$ cat src/rtl/register_renew_dispatcher_if.sv
// Request bus into the register-renew dispatcher: decoded work or barrier request with valid/ready.
interface register_renew_dispatcher_if #(
  parameter int REGISTER_AMOUNT = 32,
  parameter int REG_CTN_WIDTH   = $clog2(REGISTER_AMOUNT)
);
  logic                         req_valid;
  logic                         req_ready;
  logic                         req_triple;
  logic                         req_sync;
  logic [REG_CTN_WIDTH*3-1:0]   req_dest;
  logic [REGISTER_AMOUNT-1:0]   req_src_mask;

  modport master (
    output req_valid, req_triple, req_sync, req_dest, req_src_mask,
    input  req_ready
  );

  modport slave (
    input  req_valid, req_triple, req_sync, req_dest, req_src_mask,
    output req_ready
  );
endinterface

$ cat src/rtl/register_renew_dispatcher.sv
// Issues boot-renew pulses to a free core once register hazards clear, tracks each core, serves barriers.
// Optional stall counter output enabled by defining DISPATCH_STALL_CNT_EN.
module register_renew_dispatcher #(
  parameter int REGISTER_AMOUNT = 32,
  parameter int REG_CTN_WIDTH   = $clog2(REGISTER_AMOUNT)
) (
  input  logic                        clk,
  input  logic                        rst,
  register_renew_dispatcher_if.slave  req_bus,
  input  logic                        processor_idle_1,
  input  logic                        processor_idle_2,
  input  logic [REGISTER_AMOUNT-1:0]  processing_register_table,
  input  logic                        synchronized_processors,
  output logic                        boot_renew_register_1,
  output logic                        boot_renew_register_2,
  output logic                        boot_renew_3registers_1,
  output logic                        boot_renew_3registers_2,
  output logic [REG_CTN_WIDTH*3-1:0]  register_num,
  output logic                        sync_done,
`ifdef DISPATCH_STALL_CNT_EN
  output logic [15:0]                 stall_count,
`endif
  output logic                        busy
);

  localparam logic [1:0] IDLE      = 2'd0;
  localparam logic [1:0] CHECK     = 2'd1;
  localparam logic [1:0] SYNC_WAIT = 2'd2;

  localparam logic [1:0] T_FREE    = 2'd0;
  localparam logic [1:0] T_ARMED   = 2'd1;
  localparam logic [1:0] T_RUNNING = 2'd2;

  logic [1:0]                 state;
  logic                       lat_triple;
  logic                       lat_sync;
  logic [REG_CTN_WIDTH*3-1:0] lat_dest;
  logic [REGISTER_AMOUNT-1:0] lat_src;

  logic [1:0]                 trk_1, trk_2;
  logic [REGISTER_AMOUNT-1:0] local_mask_1, local_mask_2;

  logic [REGISTER_AMOUNT-1:0] dmask;
  logic hazard, elig_1, elig_2, trivial, evaluating;
  logic issue_1, issue_2, retire, sync_fire;

  always_comb begin
    dmask = '0;
    dmask[lat_dest[REG_CTN_WIDTH-1:0]] = 1'b1;
    if (lat_triple) begin
      dmask[lat_dest[2*REG_CTN_WIDTH-1:REG_CTN_WIDTH]]   = 1'b1;
      dmask[lat_dest[3*REG_CTN_WIDTH-1:2*REG_CTN_WIDTH]] = 1'b1;
    end
    dmask[1:0] = 2'b00;
  end

  // local masks close the gap until the register table shows the freshly issued renew
  assign hazard  = |((processing_register_table | local_mask_1 | local_mask_2) & (dmask | lat_src));
  assign elig_1  = (trk_1 == T_FREE) && processor_idle_1;
  assign elig_2  = (trk_2 == T_FREE) && processor_idle_2;
  assign trivial = !lat_triple && (lat_dest[REG_CTN_WIDTH-1:1] == '0);

  assign evaluating = (state == CHECK) && !lat_sync;
  assign retire     = evaluating && trivial;
  assign issue_1    = evaluating && !trivial && !hazard && !lat_triple && elig_1;
  assign issue_2    = evaluating && !trivial && !hazard &&
                      (lat_triple ? elig_2 : (!elig_1 && elig_2));
  assign sync_fire  = (state == SYNC_WAIT) && (trk_1 == T_FREE) && (trk_2 == T_FREE) &&
                      synchronized_processors;

  assign req_bus.req_ready       = (state == IDLE);
  assign boot_renew_3registers_1 = 1'b0;
  assign busy = (state != IDLE) || (trk_1 != T_FREE) || (trk_2 != T_FREE);

  always_ff @(posedge clk or posedge rst) begin
    if (rst) begin
      state      <= IDLE;
      lat_triple <= 1'b0;
      lat_sync   <= 1'b0;
      lat_dest   <= '0;
      lat_src    <= '0;
    end else begin
      case (state)
        IDLE: begin
          if (req_bus.req_valid) begin
            lat_triple <= req_bus.req_triple;
            lat_sync   <= req_bus.req_sync;
            lat_dest   <= req_bus.req_dest;
            lat_src    <= req_bus.req_src_mask;
            state      <= CHECK;
          end
        end
        CHECK: begin
          if (lat_sync)                        state <= SYNC_WAIT;
          else if (retire || issue_1 || issue_2) state <= IDLE;
        end
        SYNC_WAIT: begin
          if (sync_fire) state <= IDLE;
        end
        default: state <= IDLE;
      endcase
    end
  end

  always_ff @(posedge clk or posedge rst) begin
    if (rst) begin
      boot_renew_register_1   <= 1'b0;
      boot_renew_register_2   <= 1'b0;
      boot_renew_3registers_2 <= 1'b0;
      sync_done               <= 1'b0;
      register_num            <= '0;
    end else begin
      boot_renew_register_1   <= issue_1;
      boot_renew_register_2   <= issue_2 && !lat_triple;
      boot_renew_3registers_2 <= issue_2 && lat_triple;
      sync_done               <= sync_fire;
      if (issue_1 || issue_2)
        register_num <= lat_triple ? lat_dest
                                   : (REG_CTN_WIDTH*3)'(lat_dest[REG_CTN_WIDTH-1:0]);
    end
  end

  always_ff @(posedge clk or posedge rst) begin
    if (rst) begin
      trk_1        <= T_FREE;
      local_mask_1 <= '0;
    end else begin
      case (trk_1)
        T_FREE:    if (issue_1) begin trk_1 <= T_ARMED; local_mask_1 <= dmask; end
        T_ARMED:   if (!processor_idle_1) trk_1 <= T_RUNNING;
        T_RUNNING: if (processor_idle_1) begin trk_1 <= T_FREE; local_mask_1 <= '0; end
        default:   begin trk_1 <= T_FREE; local_mask_1 <= '0; end
      endcase
    end
  end

  always_ff @(posedge clk or posedge rst) begin
    if (rst) begin
      trk_2        <= T_FREE;
      local_mask_2 <= '0;
    end else begin
      case (trk_2)
        T_FREE:    if (issue_2) begin trk_2 <= T_ARMED; local_mask_2 <= dmask; end
        T_ARMED:   if (!processor_idle_2) trk_2 <= T_RUNNING;
        T_RUNNING: if (processor_idle_2) begin trk_2 <= T_FREE; local_mask_2 <= '0; end
        default:   begin trk_2 <= T_FREE; local_mask_2 <= '0; end
      endcase
    end
  end

`ifdef DISPATCH_STALL_CNT_EN
  logic stall_cycle;
  assign stall_cycle = ((state == CHECK) && !issue_1 && !issue_2) || (state == SYNC_WAIT);

  always_ff @(posedge clk or posedge rst) begin
    if (rst)                                      stall_count <= 16'h0000;
    else if (stall_cycle && stall_count != 16'hFFFF) stall_count <= stall_count + 16'h0001;
  end
`endif

endmodule
$ cat src/flat_wrapper.sv
// flat-port wrapper written by rule: the top's interface ports become plain ports
module register_renew_dispatcher_flat 
#(
  parameter int REGISTER_AMOUNT = 32,
  parameter int REG_CTN_WIDTH   = $clog2(REGISTER_AMOUNT)
)
  (clk, rst, processor_idle_1, processor_idle_2, processing_register_table, synchronized_processors, boot_renew_register_1, boot_renew_register_2, boot_renew_3registers_1, boot_renew_3registers_2, register_num, sync_done, busy, req_bus_req_valid, req_bus_req_triple, req_bus_req_sync, req_bus_req_dest, req_bus_req_src_mask, req_bus_req_ready);
  register_renew_dispatcher_if #(.REGISTER_AMOUNT(REGISTER_AMOUNT), .REG_CTN_WIDTH(REG_CTN_WIDTH)) req_bus_i ();
  input  logic clk;
  input  logic rst;
  input  logic processor_idle_1;
  input  logic processor_idle_2;
  input  logic [REGISTER_AMOUNT-1:0] processing_register_table;
  input  logic synchronized_processors;
  output logic boot_renew_register_1;
  output logic boot_renew_register_2;
  output logic boot_renew_3registers_1;
  output logic boot_renew_3registers_2;
  output logic [REG_CTN_WIDTH*3-1:0] register_num;
  output logic sync_done;
  output logic busy;
  input wire logic [$bits(req_bus_i.req_valid)-1:0] req_bus_req_valid;
  input wire logic [$bits(req_bus_i.req_triple)-1:0] req_bus_req_triple;
  input wire logic [$bits(req_bus_i.req_sync)-1:0] req_bus_req_sync;
  input wire logic [$bits(req_bus_i.req_dest)-1:0] req_bus_req_dest;
  input wire logic [$bits(req_bus_i.req_src_mask)-1:0] req_bus_req_src_mask;
  output wire logic [$bits(req_bus_i.req_ready)-1:0] req_bus_req_ready;
  assign req_bus_i.req_valid = req_bus_req_valid;
  assign req_bus_i.req_triple = req_bus_req_triple;
  assign req_bus_i.req_sync = req_bus_req_sync;
  assign req_bus_i.req_dest = req_bus_req_dest;
  assign req_bus_i.req_src_mask = req_bus_req_src_mask;
  assign req_bus_req_ready = req_bus_i.req_ready;
  register_renew_dispatcher #(.REGISTER_AMOUNT(REGISTER_AMOUNT), .REG_CTN_WIDTH(REG_CTN_WIDTH)) u_core (.clk(clk), .rst(rst), .req_bus(req_bus_i), .processor_idle_1(processor_idle_1), .processor_idle_2(processor_idle_2), .processing_register_table(processing_register_table), .synchronized_processors(synchronized_processors), .boot_renew_register_1(boot_renew_register_1), .boot_renew_register_2(boot_renew_register_2), .boot_renew_3registers_1(boot_renew_3registers_1), .boot_renew_3registers_2(boot_renew_3registers_2), .register_num(register_num), .sync_done(sync_done), .busy(busy));
endmodule
$ cat config.mk
export PLATFORM = asap7
export DESIGN_NAME = register_renew_dispatcher_flat
export DESIGN_NICKNAME = d
export VERILOG_FILES = /design/src/rtl/register_renew_dispatcher_if.sv /design/src/rtl/register_renew_dispatcher.sv /design/src/flat_wrapper.sv
export SDC_FILE = /design/constraint.sdc
export NUM_CORES = 1
export LEC_CHECK = 0
export BUFFER_PORTS_ARGS = -buffer_cell BUFx2_ASAP7_75t_R
export CAP_MARGIN = 20
export CORE_MARGIN = 1
export CORE_UTILIZATION = 30
export CORNER = TC
export DETAILED_ROUTE_END_ITERATION = 6
export PLACE_DENSITY_LB_ADDON = 0.15
export SYNTH_ARGS = -nofsm -noshare
export SYNTH_HDL_FRONTEND = slang
export SYNTH_SLANG_ARGS = --single-unit
$ cat constraint.sdc
# times in ps, capacitances in fF
create_clock -name clk -period 525 [get_ports clk]
set_clock_uncertainty 5 [all_clocks]
set_input_delay 26.25 -clock clk [delete_from_list [all_inputs] [get_ports clk]]
set_output_delay 26.25 -clock clk [all_outputs]
set_load 0.5 [all_outputs]
### Word level (Yosys, flattened, before mapping)

Cells that the tools add are included.

* word-level logic and storage cells: 114
* flip-flop bits (word level): 138
* output and inout bits: 22

* equality and inequality tests: 15
* $lt $le $gt $ge: 6
* mux-type cells: 28
* bitwise gates (word level): 8
* reduce and logical (&&, ||, !) cells: 43

Operator list (count)
* $pmux 32 s3: 2
* $mux 32: 5
* $or 32x32->32: 5
* $and 32x32->32: 1
* $reduce_or 32->1: 1
* $mux 2: 10
* $logic_and 1x1->1: 19
* $lt 5x6->1 const B: 3
* $pmux 2 s3: 3
* $demux 1 s5: 3
* $ge 5x1->1 const B: 3
* $mux 15: 1
* $reduce_and 3->1: 5
* $ne 2x2->1 const B: 5
* $eq 2x1->1 const B: 3
* $eq 2x2->1 const B: 3
* $logic_not 2->1: 3
* $ne 2x1->1 const B: 3
* $reduce_bool 2->1: 3
* $logic_not 1->1: 5
* $logic_or 1x1->1: 5
* $logic_not 4->1: 1
* $mux 1: 4
* $ne 3x2->1 const B: 1
* 2 further kinds: 3

### Depth between registers and ports, before layout

Gate-level depths: netlist of the first run.

* word-level depth: 19
* depth in mapped cells: 13

### Worst setup path after synthesis of the first run

No wires, ideal clock.

* path type: reg2reg
* start: register u_core.lat_triple
* end: register u_core.local_mask_1[10]
* data arrival time: 389.3 ps
* library setup time: 18.7 ps
* period minus slack after synthesis: 413.0 ps
* buffers on the path: 5
* required time: 501.3 ps
* setup slack: 112.0 ps
* stages on the path, launching flop included: 14
* cell sequence: DFFASRHQNx1 -> BUFx6f -> BUFx3 -> INVx1 -> AND5x1 -> OR3x1 -> OAI22x1 -> AND4x1 -> AND4x1 -> BUFx6f -> BUFx6f -> BUFx3 -> AND4x1 -> AO21x2

* longest elaborated chain between the ends: 10

RTL lines
* start: declaration: RTL line register_renew_dispatcher.sv:35 `logic lat_triple;`
* start signal: assignment: RTL line register_renew_dispatcher.sv:86 `lat_triple <= req_bus.req_triple;`
* $mux 32: RTL line register_renew_dispatcher.sv:50 `if (lat_triple) begin`
* $or 32x32->32: RTL line register_renew_dispatcher.sv:58 `assign hazard = |((processing_register_table | local_mask_1 | local_mask_2) & (dmask | lat_src));`
* $and 32x32->32: RTL line register_renew_dispatcher.sv:58
* $reduce_or 32->1: RTL line register_renew_dispatcher.sv:58
* $logic_not 1->1: RTL line register_renew_dispatcher.sv:65 `assign issue_1 = evaluating && !trivial && !hazard && !lat_triple && elig_1;`
* $logic_and 1x1->1 (3 in a row): RTL line register_renew_dispatcher.sv:65
* $ne 2x1->1 (no line)
* $reduce_and 3->1 (no line)
* end signal: assignment: RTL line register_renew_dispatcher.sv:126 `local_mask_1 <= '0;`
* end signal: assignment: RTL line register_renew_dispatcher.sv:129 `T_FREE: if (issue_1) begin trk_1 <= T_ARMED; local_mask_1 <= dmask; end`
* end signal: assignment: RTL line register_renew_dispatcher.sv:131 `T_RUNNING: if (processor_idle_1) begin trk_1 <= T_FREE; local_mask_1 <= '0; end`
* end: declaration: RTL line register_renew_dispatcher.sv:41 `logic [REGISTER_AMOUNT-1:0] local_mask_1, local_mask_2;`

Parallel ways exist; a longest one is shown, timed or not. The select of a mux whose other input is x is not followed.
A chain may end at the register's enable or synchronous reset.

### Final worst setup path of the first run

* start: register u_core.lat_dest[1]
* end: register u_core.local_mask_1[4]

* longest elaborated chain between the ends: 16

RTL lines
* start: declaration: RTL line register_renew_dispatcher.sv:37 `logic [REG_CTN_WIDTH*3-1:0] lat_dest;`
* start signal: assignment: RTL line register_renew_dispatcher.sv:88 `lat_dest <= req_bus.req_dest;`
* $lt 5x6->1 (implied by the code) or $ge 5x1->1 (tied branches): RTL line register_renew_dispatcher.sv:49 `dmask[lat_dest[REG_CTN_WIDTH-1:0]] = 1'b1;`
* $logic_and 1x1->1 (implied by the code): RTL line register_renew_dispatcher.sv:49
* $mux 1 (implied by the code): RTL line register_renew_dispatcher.sv:49
* $demux 1 s5: RTL line register_renew_dispatcher.sv:49
* $or 32x32->32 (no line) (2 in a row)
* $mux 32: RTL line register_renew_dispatcher.sv:50
* $or 32x32->32: RTL line register_renew_dispatcher.sv:58
* $and 32x32->32: RTL line register_renew_dispatcher.sv:58
* $reduce_or 32->1: RTL line register_renew_dispatcher.sv:58
* $logic_not 1->1: RTL line register_renew_dispatcher.sv:65
* $logic_and 1x1->1 (3 in a row): RTL line register_renew_dispatcher.sv:65
* $ne 2x1->1 (no line)
* $reduce_and 3->1 (no line)

Parallel ways exist; a longest one is shown, timed or not. The select of a mux whose other input is x is not followed.

==> results of run 1 <==
[final cells by class]
type,instances,area (um^2)
clock buffer,23,4.476
clock inverter,9,0.7727
fill,2010,232.9
inverter,87,3.849
multi-input combinational,544,55.49
sequential,134,50.80
tap,144,4.199
tie,135,5.905
timing repair buffer,320,24.82
[worst max path at each step]
stage / endpoint / depth (start not counted)
after floorplan: u_core.local_mask_1[10] / 13
after global placement: u_core.local_mask_1[13] / 10
after detailed placement: u_core.local_mask_2[19] / 10
after CTS: u_core.local_mask_1[28] / 10
after global routing: u_core.local_mask_1[31] / 9
final: u_core.local_mask_1[4] / 9
[cell usage after synthesis, types with 4 or more instances]
cell / n
OA21x2: 50
AO21x1: 49
BUFx3: 22
AND4x1: 77
BUFx6f: 9
AO21x2: 28
OR2x2: 25
BUFx2: 46
AND2x2: 5
AND5x1: 16
DFFASRHQNx1: 134
OAI21x1: 7
NAND2x1: 42
OA211x2: 21
OR3x1: 29
AO31x2: 4
AO32x1: 25
OR5x1: 20
OR4x1: 19
INVx1: 87
AOI21x1: 19
NOR2x1: 76
AND3x1: 14
[power groups by stage]
stage | Combinational, mW | Sequential [mW] | Clock, mW
floorplan | 0.458 | 0.344 | 0
global placement | 0.519 | 0.372 | 0
detailed placement | 0.517 | 0.372 | 0
CTS | 0.593 | 0.367 | 0.319
global route | 0.626 | 0.372 | 0.328
finish | 0.601 | 0.367 | 0.315
[layer usage]
metal / track usage (%) / vias up / share of wire, %
M3: 17.51 / 613 / 48
M4: 2.331 / 95 / 7.4
M5: 2.185 / 0 / 2.7
M1: - / 3683 / -
M6: 0 / 0 / 0
M7: 0 / - / 0
M2: 22.43 / 5631 / 42
[state kept, by name, summed over array words and instances (netlist names)]
| name | count |
|---|---|
| u_core.lat_sync | 1 |
| u_core.sync_done | 1 |
| u_core.trk_1 | 2 |
| u_core.local_mask_2 | 30 |
| u_core.boot_renew_register_2 | 1 |
| u_core.lat_triple | 1 |
| u_core.lat_dest | 15 |
| u_core.trk_2 | 2 |
| u_core.lat_src | 32 |
| u_core.boot_renew_register_1 | 1 |
| u_core.local_mask_1 | 30 |
| u_core.register_num | 15 |
| u_core.state | 2 |
| u_core.boot_renew_3registers_2 | 1 |
[cells by family (layout without fill, tap and decap cells)]
| family | Yosys count | after routing | synth area share [%] |
|---|---|---|---|
| AOI/OAI and AO/OA | 212 | 212 | 19.61 |
| xor gates and xnor gates | 2 | 2 | 0.2735 |
| and+or+nand+nor | 330 | 330 | 27.44 |
| DFF | 134 | 134 | 43.32 |
| buffers and inverters | 167 | 439 | 9.288 |
| other | 2 | 135 | 0.07460 |
[metrics by stage]
stage,utilization [%],instances
after floorplan,-,980
after global placement,34.41,1188
after detailed placement,34.41,1188
after CTS,38.87,1382
after global routing,39.23,1396
final,39.23,1396
[worst register-to-register path: stages, from the launching register on]
cell and delay, ps:
DFFASRHQNx1 95, INVx1 59, OR5x1 37, AND3x1 40
AO32x1 35, AND4x1 33, AND4x1 65, BUFx6f 49
AND4x1 49, AO21x2 18
==> flow_metrics.py, run 1 <==
metrics = {
    "status": {
        "outcome": "finished, final reports clean",
    },
    "global_route": {
        "grt_max_degree": 135,
        "grt_pass1_vias": 8994,
        "grtUsageTotal_pct": 9.084,
        "grt_pass1_wl_mm": 5.319,
        "overflow": 0,
    },
    "synth": {
        "synthCells": 847,
        "synth_area_leaders": "DFFASRHQNx1, AND4x1, NOR2x1",
        "synth_flop_cell": "DFFASRHQNx1",
        "yosys.area.top_type_share_pct": 43.32,
        "avgSynthCellArea_um2": 0.1384,
        "yosysTopAreaCell": "DFFASRHQNx1",
        "ys_warn_count": 1,
        "async_reset_ff_share_pct": 100.0,
        "syn_area_um2": 117.3,
        "ys_ff_latch": 134,
        "synth_cell_type_count": 38,
        "ys_seq_area_share_pct": 43.32,
    },
    "drt": {
        "firstDrtPassIters": 4,
        "antenna_left": 0,
        "drc": 0,
        "routedWlPerCell_um": 2.552,
        "drt_iter0_drc": 292,
        "wirelength_mm": 3.563,
        "vias": 10020,
        "wl_m3_mm": 1.711,
        "viasPerCell": 7.179,
        "routed-wl-m4_um": 264,
        "m2_length_mm": 1.489,
    },
    "worst_setup_path": {
        "path_cells": "INVx1, OR5x1, AND3x1, AO32x1, AND4x1, AND4x1, BUFx6f, AND4x1, AO21x2",
        "critPathMostFrequentCell": "AND4x1",
        "arrival_ps": 567,
        "ff2ff_setup_slack_ps": 20,
        "reg2reg_to": "u_core.local_mask_1[4]",
        "crit_buf_inv": 2,
        "worstPathMaxFanout": 36,
        "critPathSlowestCell": "DFFASRHQNx1",
        "cp-startpoint": "u_core.lat_dest[1]",
        "cp_top_family": "simple AND/OR/NAND/NOR gates",
        "end_kind": "flip-flop",
        "crit_required_ps": 587,
        "slowest_delay_ps": 95,
        "crit_path_start_kind": "flip-flop",
        "reg2reg_from": "u_core.lat_dest[1]",
        "critical_path_class": "reg2reg",
        "r2r_cells": 9,
    },
    "die": {
        "die_h_um": 21.77,
        "rows": 72,
        "chipWidth_um": 21.77,
        "core_um2": 383.2,
        "initial_core_util_pct": 30.61,
        "pin_count": 109,
        "dieArea_um2": 473.9,
    },
    "pwr": {
        "seqPwrFrac_pct": 28.6,
        "powerDensity_nw_per_um2": 8535,
        "p_switching_mw": 0.5155,
        "internal-power_mw": 0.7671,
        "ir_worst_vdd_v": 0.002664,
        "p_leak_nw": 115.5,
        "power_mw": 1.283,
        "switching_share_pct": 40.19,
        "combPwrFrac_pct": 46.8,
        "power.share.clock_pct": 24.5,
    },
    "sta": {
        "hold_viol": 0,
        "timing.fmax_mhz": 1980,
        "slew_headroom_pct": 44.17,
        "post-route-period-util_pct": 96.22,
        "rsz0062_at_grt": "no",
        "timing.final.ws_setup_ps": 19.86,
        "worstMarginPinSlew_ps": 178.7,
        "hold_ws_ps": 5.490,
        "final.setup.tns_ps": 0,
        "period_needed_ps": 505.1,
        "slew_violations": 0,
        "setup_viol": 0,
    },
    "finish": {
        "syn_to_final_growth_pct": 28.17,
        "postLayoutCellArea_um2": 150.3,
        "final_common_cell": "BUFx2",
        "mostFrequentLayoutCells": "BUFx2, DFFASRHQNx1, TIEHIx1",
        "num_antenna_cells": 0,
        "layout-drive-gt1-share_pct": 39.62,
        "nNetsFinal": 1326,
    },
    "place": {
        "place.gp.congestion": 0.5767,
        "io_buffers": 107,
        "dp_hpwl_mm": 2.461,
        "placed_cell_area_um2": 131.9,
        "dp_slack_ps": 37.11,
    },
    "clock_tree": {
        "clock_sinks": 134,
        "cts_resized": 0,
        "clk_pin_slew_ps": 17,
        "clock_path_buffers": 2,
        "cts_tree": "built",
        "postCtsSetupBuffers": 0,
        "cts_buffers": 17,
        "insertion_delay_ps": 93,
        "ctsHoldBuffers": 162,
        "clock-root-buffer": "BUFx4",
        "htree_levels": 4,
    },
    "min_path": {
        "hp-class": "in2reg",
        "holdPathStages": 5,
        "hold_end": "u_core.trk_1[1]",
        "worst_hold_startpoint": "processor_idle_1",
    },
    "job": {
        "max_cap_violations": 0,
    },
}
Power figures use the tool's default switching activity.
==> run 2: changes to the inputs <==
--- a/config.mk
+++ b/config.mk
@@ -8,7 +8,7 @@
 export BUFFER_PORTS_ARGS = -buffer_cell BUFx2_ASAP7_75t_R
 export CAP_MARGIN = 20
 export CORE_MARGIN = 1
-export CORE_UTILIZATION = 30
+export CORE_UTILIZATION = 55
 export CORNER = TC
 export DETAILED_ROUTE_END_ITERATION = 6
 export PLACE_DENSITY_LB_ADDON = 0.15
==> run 2 against run 1 <==
Design area down 2.2%; clock power fell by 3%; sequential power about the same; critical endpoint is now u_core.register_num[10].
==> flow_metrics.py, run 2 (synthesized netlist as in run 1, its figures left out) <==
metrics = {
    "sta": {
        "worstMarginPinSlew_ps": 246.9,
        "hold_ws_ps": 2.249,
        "setup_viol": 0,
        "rsz0062_at_grt": "no",
        "slew_violations": 0,
        "post-route-period-util_pct": 97.57,
        "timing.final.ws_setup_ps": 12.78,
        "hold_viol": 0,
        "period_needed_ps": 512.2,
        "final.setup.tns_ps": 0,
        "timing.fmax_mhz": 1952,
        "slew_headroom_pct": 22.83,
    },
    "drt": {
        "m2_length_mm": 1.057,
        "drc": 0,
        "wirelength_mm": 3.054,
        "antenna_left": 0,
        "routedWlPerCell_um": 2.295,
        "viasPerCell": 7.618,
        "routed-wl-m4_um": 428,
        "firstDrtPassIters": 4,
        "drt_iter0_drc": 322,
        "vias": 10140,
        "wl_m3_mm": 1.483,
    },
    "finish": {
        "syn_to_final_growth_pct": 25.40,
        "final_common_cell": "BUFx2",
        "layout-drive-gt1-share_pct": 38.29,
        "postLayoutCellArea_um2": 147.1,
        "largest_reg_flops": 32,
        "instances_no_fill": 1331,
        "nNetsFinal": 1299,
        "mostFrequentLayoutCells": "BUFx2, DFFASRHQNx1, TIEHIx1",
        "top_regs": "u_core.lat_src: 32 flops, u_core.local_mask_1: 30 flops, u_core.local_mask_2: 30 flops",
        "num_antenna_cells": 0,
        "regMostFlops": "u_core.lat_src",
        "final_util_pct": 70.74,
    },
    "die": {
        "initial_core_util_pct": 56.41,
        "core_um2": 207.9,
        "dieArea_um2": 275.6,
        "pin_count": 109,
        "die_h_um": 16.60,
        "chipWidth_um": 16.60,
        "rows": 53,
    },
    "worst_setup_path": {
        "ff2ff_setup_slack_ps": 13,
        "critPathMostFrequentCell": "AND4x1",
        "worstPathMaxFanout": 58,
        "path_cells": "OR3x1, OR4x1, OA211x2, AO32x1, AND4x1, AND4x1, BUFx10, NAND3x2, AO21x1",
        "critPathSlowestCell": "DFFASRHQNx1",
        "crit_path_start_kind": "flip-flop",
        "slowest_delay_ps": 92,
        "arrival_ps": 572,
        "critical_path_class": "reg2reg",
        "end_kind": "flip-flop",
        "crit_required_ps": 584,
    },
    "pwr": {
        "internal-power_mw": 0.7595,
        "p_leak_nw": 112.7,
        "ir_worst_vdd_v": 0.003145,
        "power_mw": 1.268,
        "seqPwrFrac_pct": 29.0,
        "combPwrFrac_pct": 46.8,
        "powerDensity_nw_per_um2": 8621,
        "switching_share_pct": 40.08,
        "p_switching_mw": 0.5081,
        "power.share.clock_pct": 24.1,
    },
    "place": {
        "placed_cell_area_um2": 130.4,
        "place.gp.congestion": 0.6410,
        "dp_slack_ps": 40.01,
        "io_buffers": 107,
        "dp_cells": 1144,
        "dp_hpwl_mm": 2.039,
    },
    "status": {
        "outcome": "finished, final reports clean",
    },
    "clock_tree": {
        "cts_buffers": 17,
        "clock_sinks": 134,
        "postCtsSetupBuffers": 0,
        "insertion_delay_ps": 85,
        "cts_tree": "built",
        "clk_pin_slew_ps": 15,
        "clock-root-buffer": "BUFx4",
        "htree_levels": 4,
        "clock_path_buffers": 2,
    },
    "global_route": {
        "grt_max_degree": 87,
        "grtUsageTotal_pct": 13.43,
        "grt_pass1_vias": 9136,
        "grt_pass1_wl_mm": 4.827,
        "overflow": 0,
    },
    "job": {
        "max_cap_violations": 0,
    },
    "min_path": {
        "hp-class": "in2async",
    },
}
## run 2: layout make-up
type,instances,area (um^2)
tie cells,135,5.905
fillers,1079,60.81
repair buffers,293,22.57
flip-flops and latches,134,50.80
inverters,87,3.849
clock inverters,9,0.9769
well taps,106,3.091
multi-input cells,544,55.49
clock buffers,23,4.374
## run 2: timing repair
action                    4_1_cts  5_1_grt
hold buffers                  155        0
hold endpoints to repair      140        0
resized for setup               0        0
## run 2: layer usage
| layer | GRT usage [%] | vias up | part of all wire (%) |
|---|---|---|---|
| M5 | 2.884 | 0 | 2.8 |
| M2 | 32.65 | 5391 | 35 |
| M4 | 3.799 | 110 | 14 |
| M3 | 26.53 | 1009 | 49 |
| M1 | - | 3630 | - |
| M7 | 0 | - | 0 |
| M6 | 0 | 0 | 0 |
## run 2: critical path: cells and delay by family, from the launching register on
family / cells / cell delay, ps
flip-flops: 1 / 92
buffers and inverters: 1 / 47
AO/OA/AOI/OAI: 3 / 112
AND/OR/NAND/NOR: 5 / 211
## run 2: final timing paths
check | startpoint | to | cells after the start
worst max-delay path | u_core.lat_dest[12] | u_core.register_num[10] | 9
worst min-delay path | rst | u_core.lat_src[18] | 4
worst max register to register | u_core.lat_dest[12] | u_core.register_num[10] | 9
worst min register to register | u_core.register_num[3] | u_core.register_num[3] | 1
max in group asynchronous | rst | u_core.register_num[5] | 5
min in group clk | processor_idle_2 | u_core.trk_2[1] | 5
## run 2: power groups by stage
| stage | combinational, mW | sequential, mW | clock [mW] |
|---|---|---|---|
| 6_report | 0.594 | 0.368 | 0.306 |
| 5_1_grt | 0.614 | 0.371 | 0.315 |
| 3_5_place_dp | 0.504 | 0.371 | 0 |
| 4_1_cts | 0.580 | 0.367 | 0.306 |
| 3_3_place_gp | 0.504 | 0.371 | 0 |
| 2_1_floorplan | 0.458 | 0.344 | 0 |
==> run 3: changes to the inputs <==
--- a/config.mk
+++ b/config.mk
@@ -7,9 +7,11 @@
 export LEC_CHECK = 0
 export BUFFER_PORTS_ARGS = -buffer_cell BUFx2_ASAP7_75t_R
 export CAP_MARGIN = 20
+export CORE_ASPECT_RATIO = 0.8
 export CORE_MARGIN = 1
 export CORE_UTILIZATION = 55
 export CORNER = TC
+export CTS_CLUSTER_DIAMETER = 20
 export DETAILED_ROUTE_END_ITERATION = 6
 export PLACE_DENSITY_LB_ADDON = 0.15
 export SYNTH_ARGS = -nofsm -noshare
==> run 3 against run 2 <==
The run now ends with negative hold slack unresolved; sequential cell count stayed put; first-iteration DRC count is 10% higher; non-clock buffer count is 5 higher; critical endpoint is now u_core.register_num[13]; largest cell class unchanged; largest power group unchanged.
==> flow_metrics.py, run 3 (synthesized netlist as in run 1, its figures left out) <==
metrics = {
    "status": {
        "outcome": "finished with violations",
        "failed_checks": "negative hold slack",
    },
    "die": {
        "die_h_um": 15.06,
        "core_um2": 210.7,
        "dieArea_um2": 276.0,
        "chipWidth_um": 18.33,
        "initial_core_util_pct": 55.67,
        "rows": 48,
        "pin_count": 109,
    },
    "finish": {
        "regMostFlops": "u_core.lat_src",
        "mostFrequentLayoutCells": "BUFx2, DFFASRHQNx1, TIEHIx1",
        "nNetsFinal": 1304,
        "top_regs": "u_core.lat_src: 32 flops, u_core.local_mask_1: 30 flops, u_core.local_mask_2: 30 flops",
        "largest_reg_flops": 32,
        "final_common_cell": "BUFx2",
        "num_antenna_cells": 0,
        "syn_to_final_growth_pct": 25.91,
        "fillers": 1092,
        "layout-drive-gt1-share_pct": 38.54,
    },
    "worst_setup_path": {
        "crit_buf_inv": 2,
        "critical_path_class": "reg2reg",
        "critPathMostFrequentCell": "AND4x1",
        "cp_top_family": "simple AND/OR/NAND/NOR gates",
        "end_kind": "flip-flop",
        "arrival_ps": 560,
        "worstPathMaxFanout": 55,
        "path_cells": "BUFx3, OR3x1, OR4x1, OA211x2, AO32x1, AND4x1, AND4x1, BUFx24, NAND3x2, AO21x1",
        "crit_required_ps": 586,
        "critPathSlowestCell": "DFFASRHQNx1",
        "crit_path_start_kind": "flip-flop",
        "slowest_delay_ps": 73,
    },
    "drt": {
        "firstDrtPassIters": 4,
        "vias": 10190,
        "routedWlPerCell_um": 2.342,
        "drt_iter0_drc": 355,
        "viasPerCell": 7.683,
        "drc": 0,
        "wirelength_mm": 3.106,
        "antenna_left": 0,
    },
    "clock_tree": {
        "clock_sinks": 134,
        "insertion_delay_ps": 88,
        "cts_buffers": 17,
        "clock-root-buffer": "BUFx4",
        "clock_path_buffers": 2,
        "cts_tree": "built",
        "htree_levels": 4,
        "clk_pin_slew_ps": 17,
    },
    "sta": {
        "setup_viol": 0,
        "worstMarginPinSlew_ps": 278.1,
        "final.setup.tns_ps": 0,
        "slew_violations": 0,
        "hold_viol": 3,
        "rsz0062_at_grt": "no",
        "timing.fmax_mhz": 2002,
        "hold_ws_ps": -4.097,
        "period_needed_ps": 499.6,
        "slew_headroom_pct": 13.09,
        "post-route-period-util_pct": 95.17,
    },
    "pwr": {
        "ir_worst_vdd_v": 0.003809,
        "switching_share_pct": 41.41,
        "internal-power_mw": 0.7422,
        "p_leak_nw": 113.1,
        "power_mw": 1.267,
        "seqPwrFrac_pct": 29.2,
        "powerDensity_nw_per_um2": 8581,
        "power.share.clock_pct": 23.9,
        "p_switching_mw": 0.5247,
        "combPwrFrac_pct": 46.9,
    },
    "place": {
        "io_buffers": 107,
        "dp_hpwl_mm": 2.061,
        "place.gp.congestion": 0.6144,
    },
    "global_route": {
        "grt_max_degree": 91,
        "overflow": 0,
        "grt_pass1_vias": 9218,
        "grt_pass1_wl_mm": 4.856,
        "grtUsageTotal_pct": 13.68,
    },
    "min_path": {
        "hp-class": "in2async",
    },
    "job": {
        "max_cap_violations": 0,
    },
}
==> run 3: stage by stage <==
stage	area [um^2]	util, %	std cells	setup WS, ps
floorplan	123.1	-	980	112.0
global placement	130.3	61.84	1137	43.59
detailed placement	130.5	61.93	1138	36.38
CTS	147.7	70.09	1326	32.97
global route	147.7	70.09	1326	17.35
finish	147.7	70.09	1326	25.38
==> run 3: path summary, 6_finish.rpt <==
check / from / end / slack (ps) / cells after the start
worst min-delay path: rst / u_core.lat_src[16] / -4 / 4
worst max-delay path: u_core.lat_dest[11] / u_core.register_num[13] / 25 / 10
max in group asynchronous: rst / u_core.lat_dest[10] / 375 / 5
min in group clk: processor_idle_1 / u_core.trk_1[1] / 3 / 5
worst min register to register: u_core.register_num[0] / u_core.register_num[0] / 54 / 1
worst max register to register: u_core.lat_dest[11] / u_core.register_num[13] / 25 / 10
==> run 3: repair_timing <==
action / in CTS / in global routing
gates resized for setup: 0 / 0
hold buffers: 156 / 0
setup buffers: 0 / 0
hold endpoints to repair: 144 / 0
==> run 3: worst reg2reg max path, stage delays in order (launching register included) <==
cell and delay [ps]:
DFFASRHQNx1 73, BUFx3 35, OR3x1 46, OR4x1 44
OA211x2 45, AO32x1 35, AND4x1 20, AND4x1 42
BUFx24 49, NAND3x2 55, AO21x1 32
==> run 3: layer usage <==
layer | share of wire, % | wire, um | GRT usage [%]
M4 | 14 | 424 | 4.489
M2 | 35 | 1095 | 32.99
M5 | 2.8 | 86 | 3.208
M7 | 0 | 0 | 0
M6 | 0 | 0 | 0
M3 | 48 | 1499 | 26.50
==> run 3: layout make-up <==
cell class	instances	area, um^2	share of cell area, %
timing repair buffer	298	22.99	15.57
multi-input combinational	544	55.49	37.58
sequential	134	50.80	34.40
clock buffer	18	3.572	2.419
tap	96	2.799	1.896
tie	135	5.905	3.999
clock inverter	14	2.245	1.521
inverter	87	3.849	2.607
==> run 3: power groups by stage <==
| stage | clock, mW | combinational (mW) | sequential (mW) |
|---|---|---|---|
| finish | 0.303 | 0.595 | 0.370 |
| detailed placement | 0 | 0.505 | 0.373 |
| global placement | 0 | 0.502 | 0.373 |
| global route | 0.313 | 0.617 | 0.374 |
| floorplan | 0 | 0.458 | 0.344 |
| CTS | 0.302 | 0.580 | 0.369 |
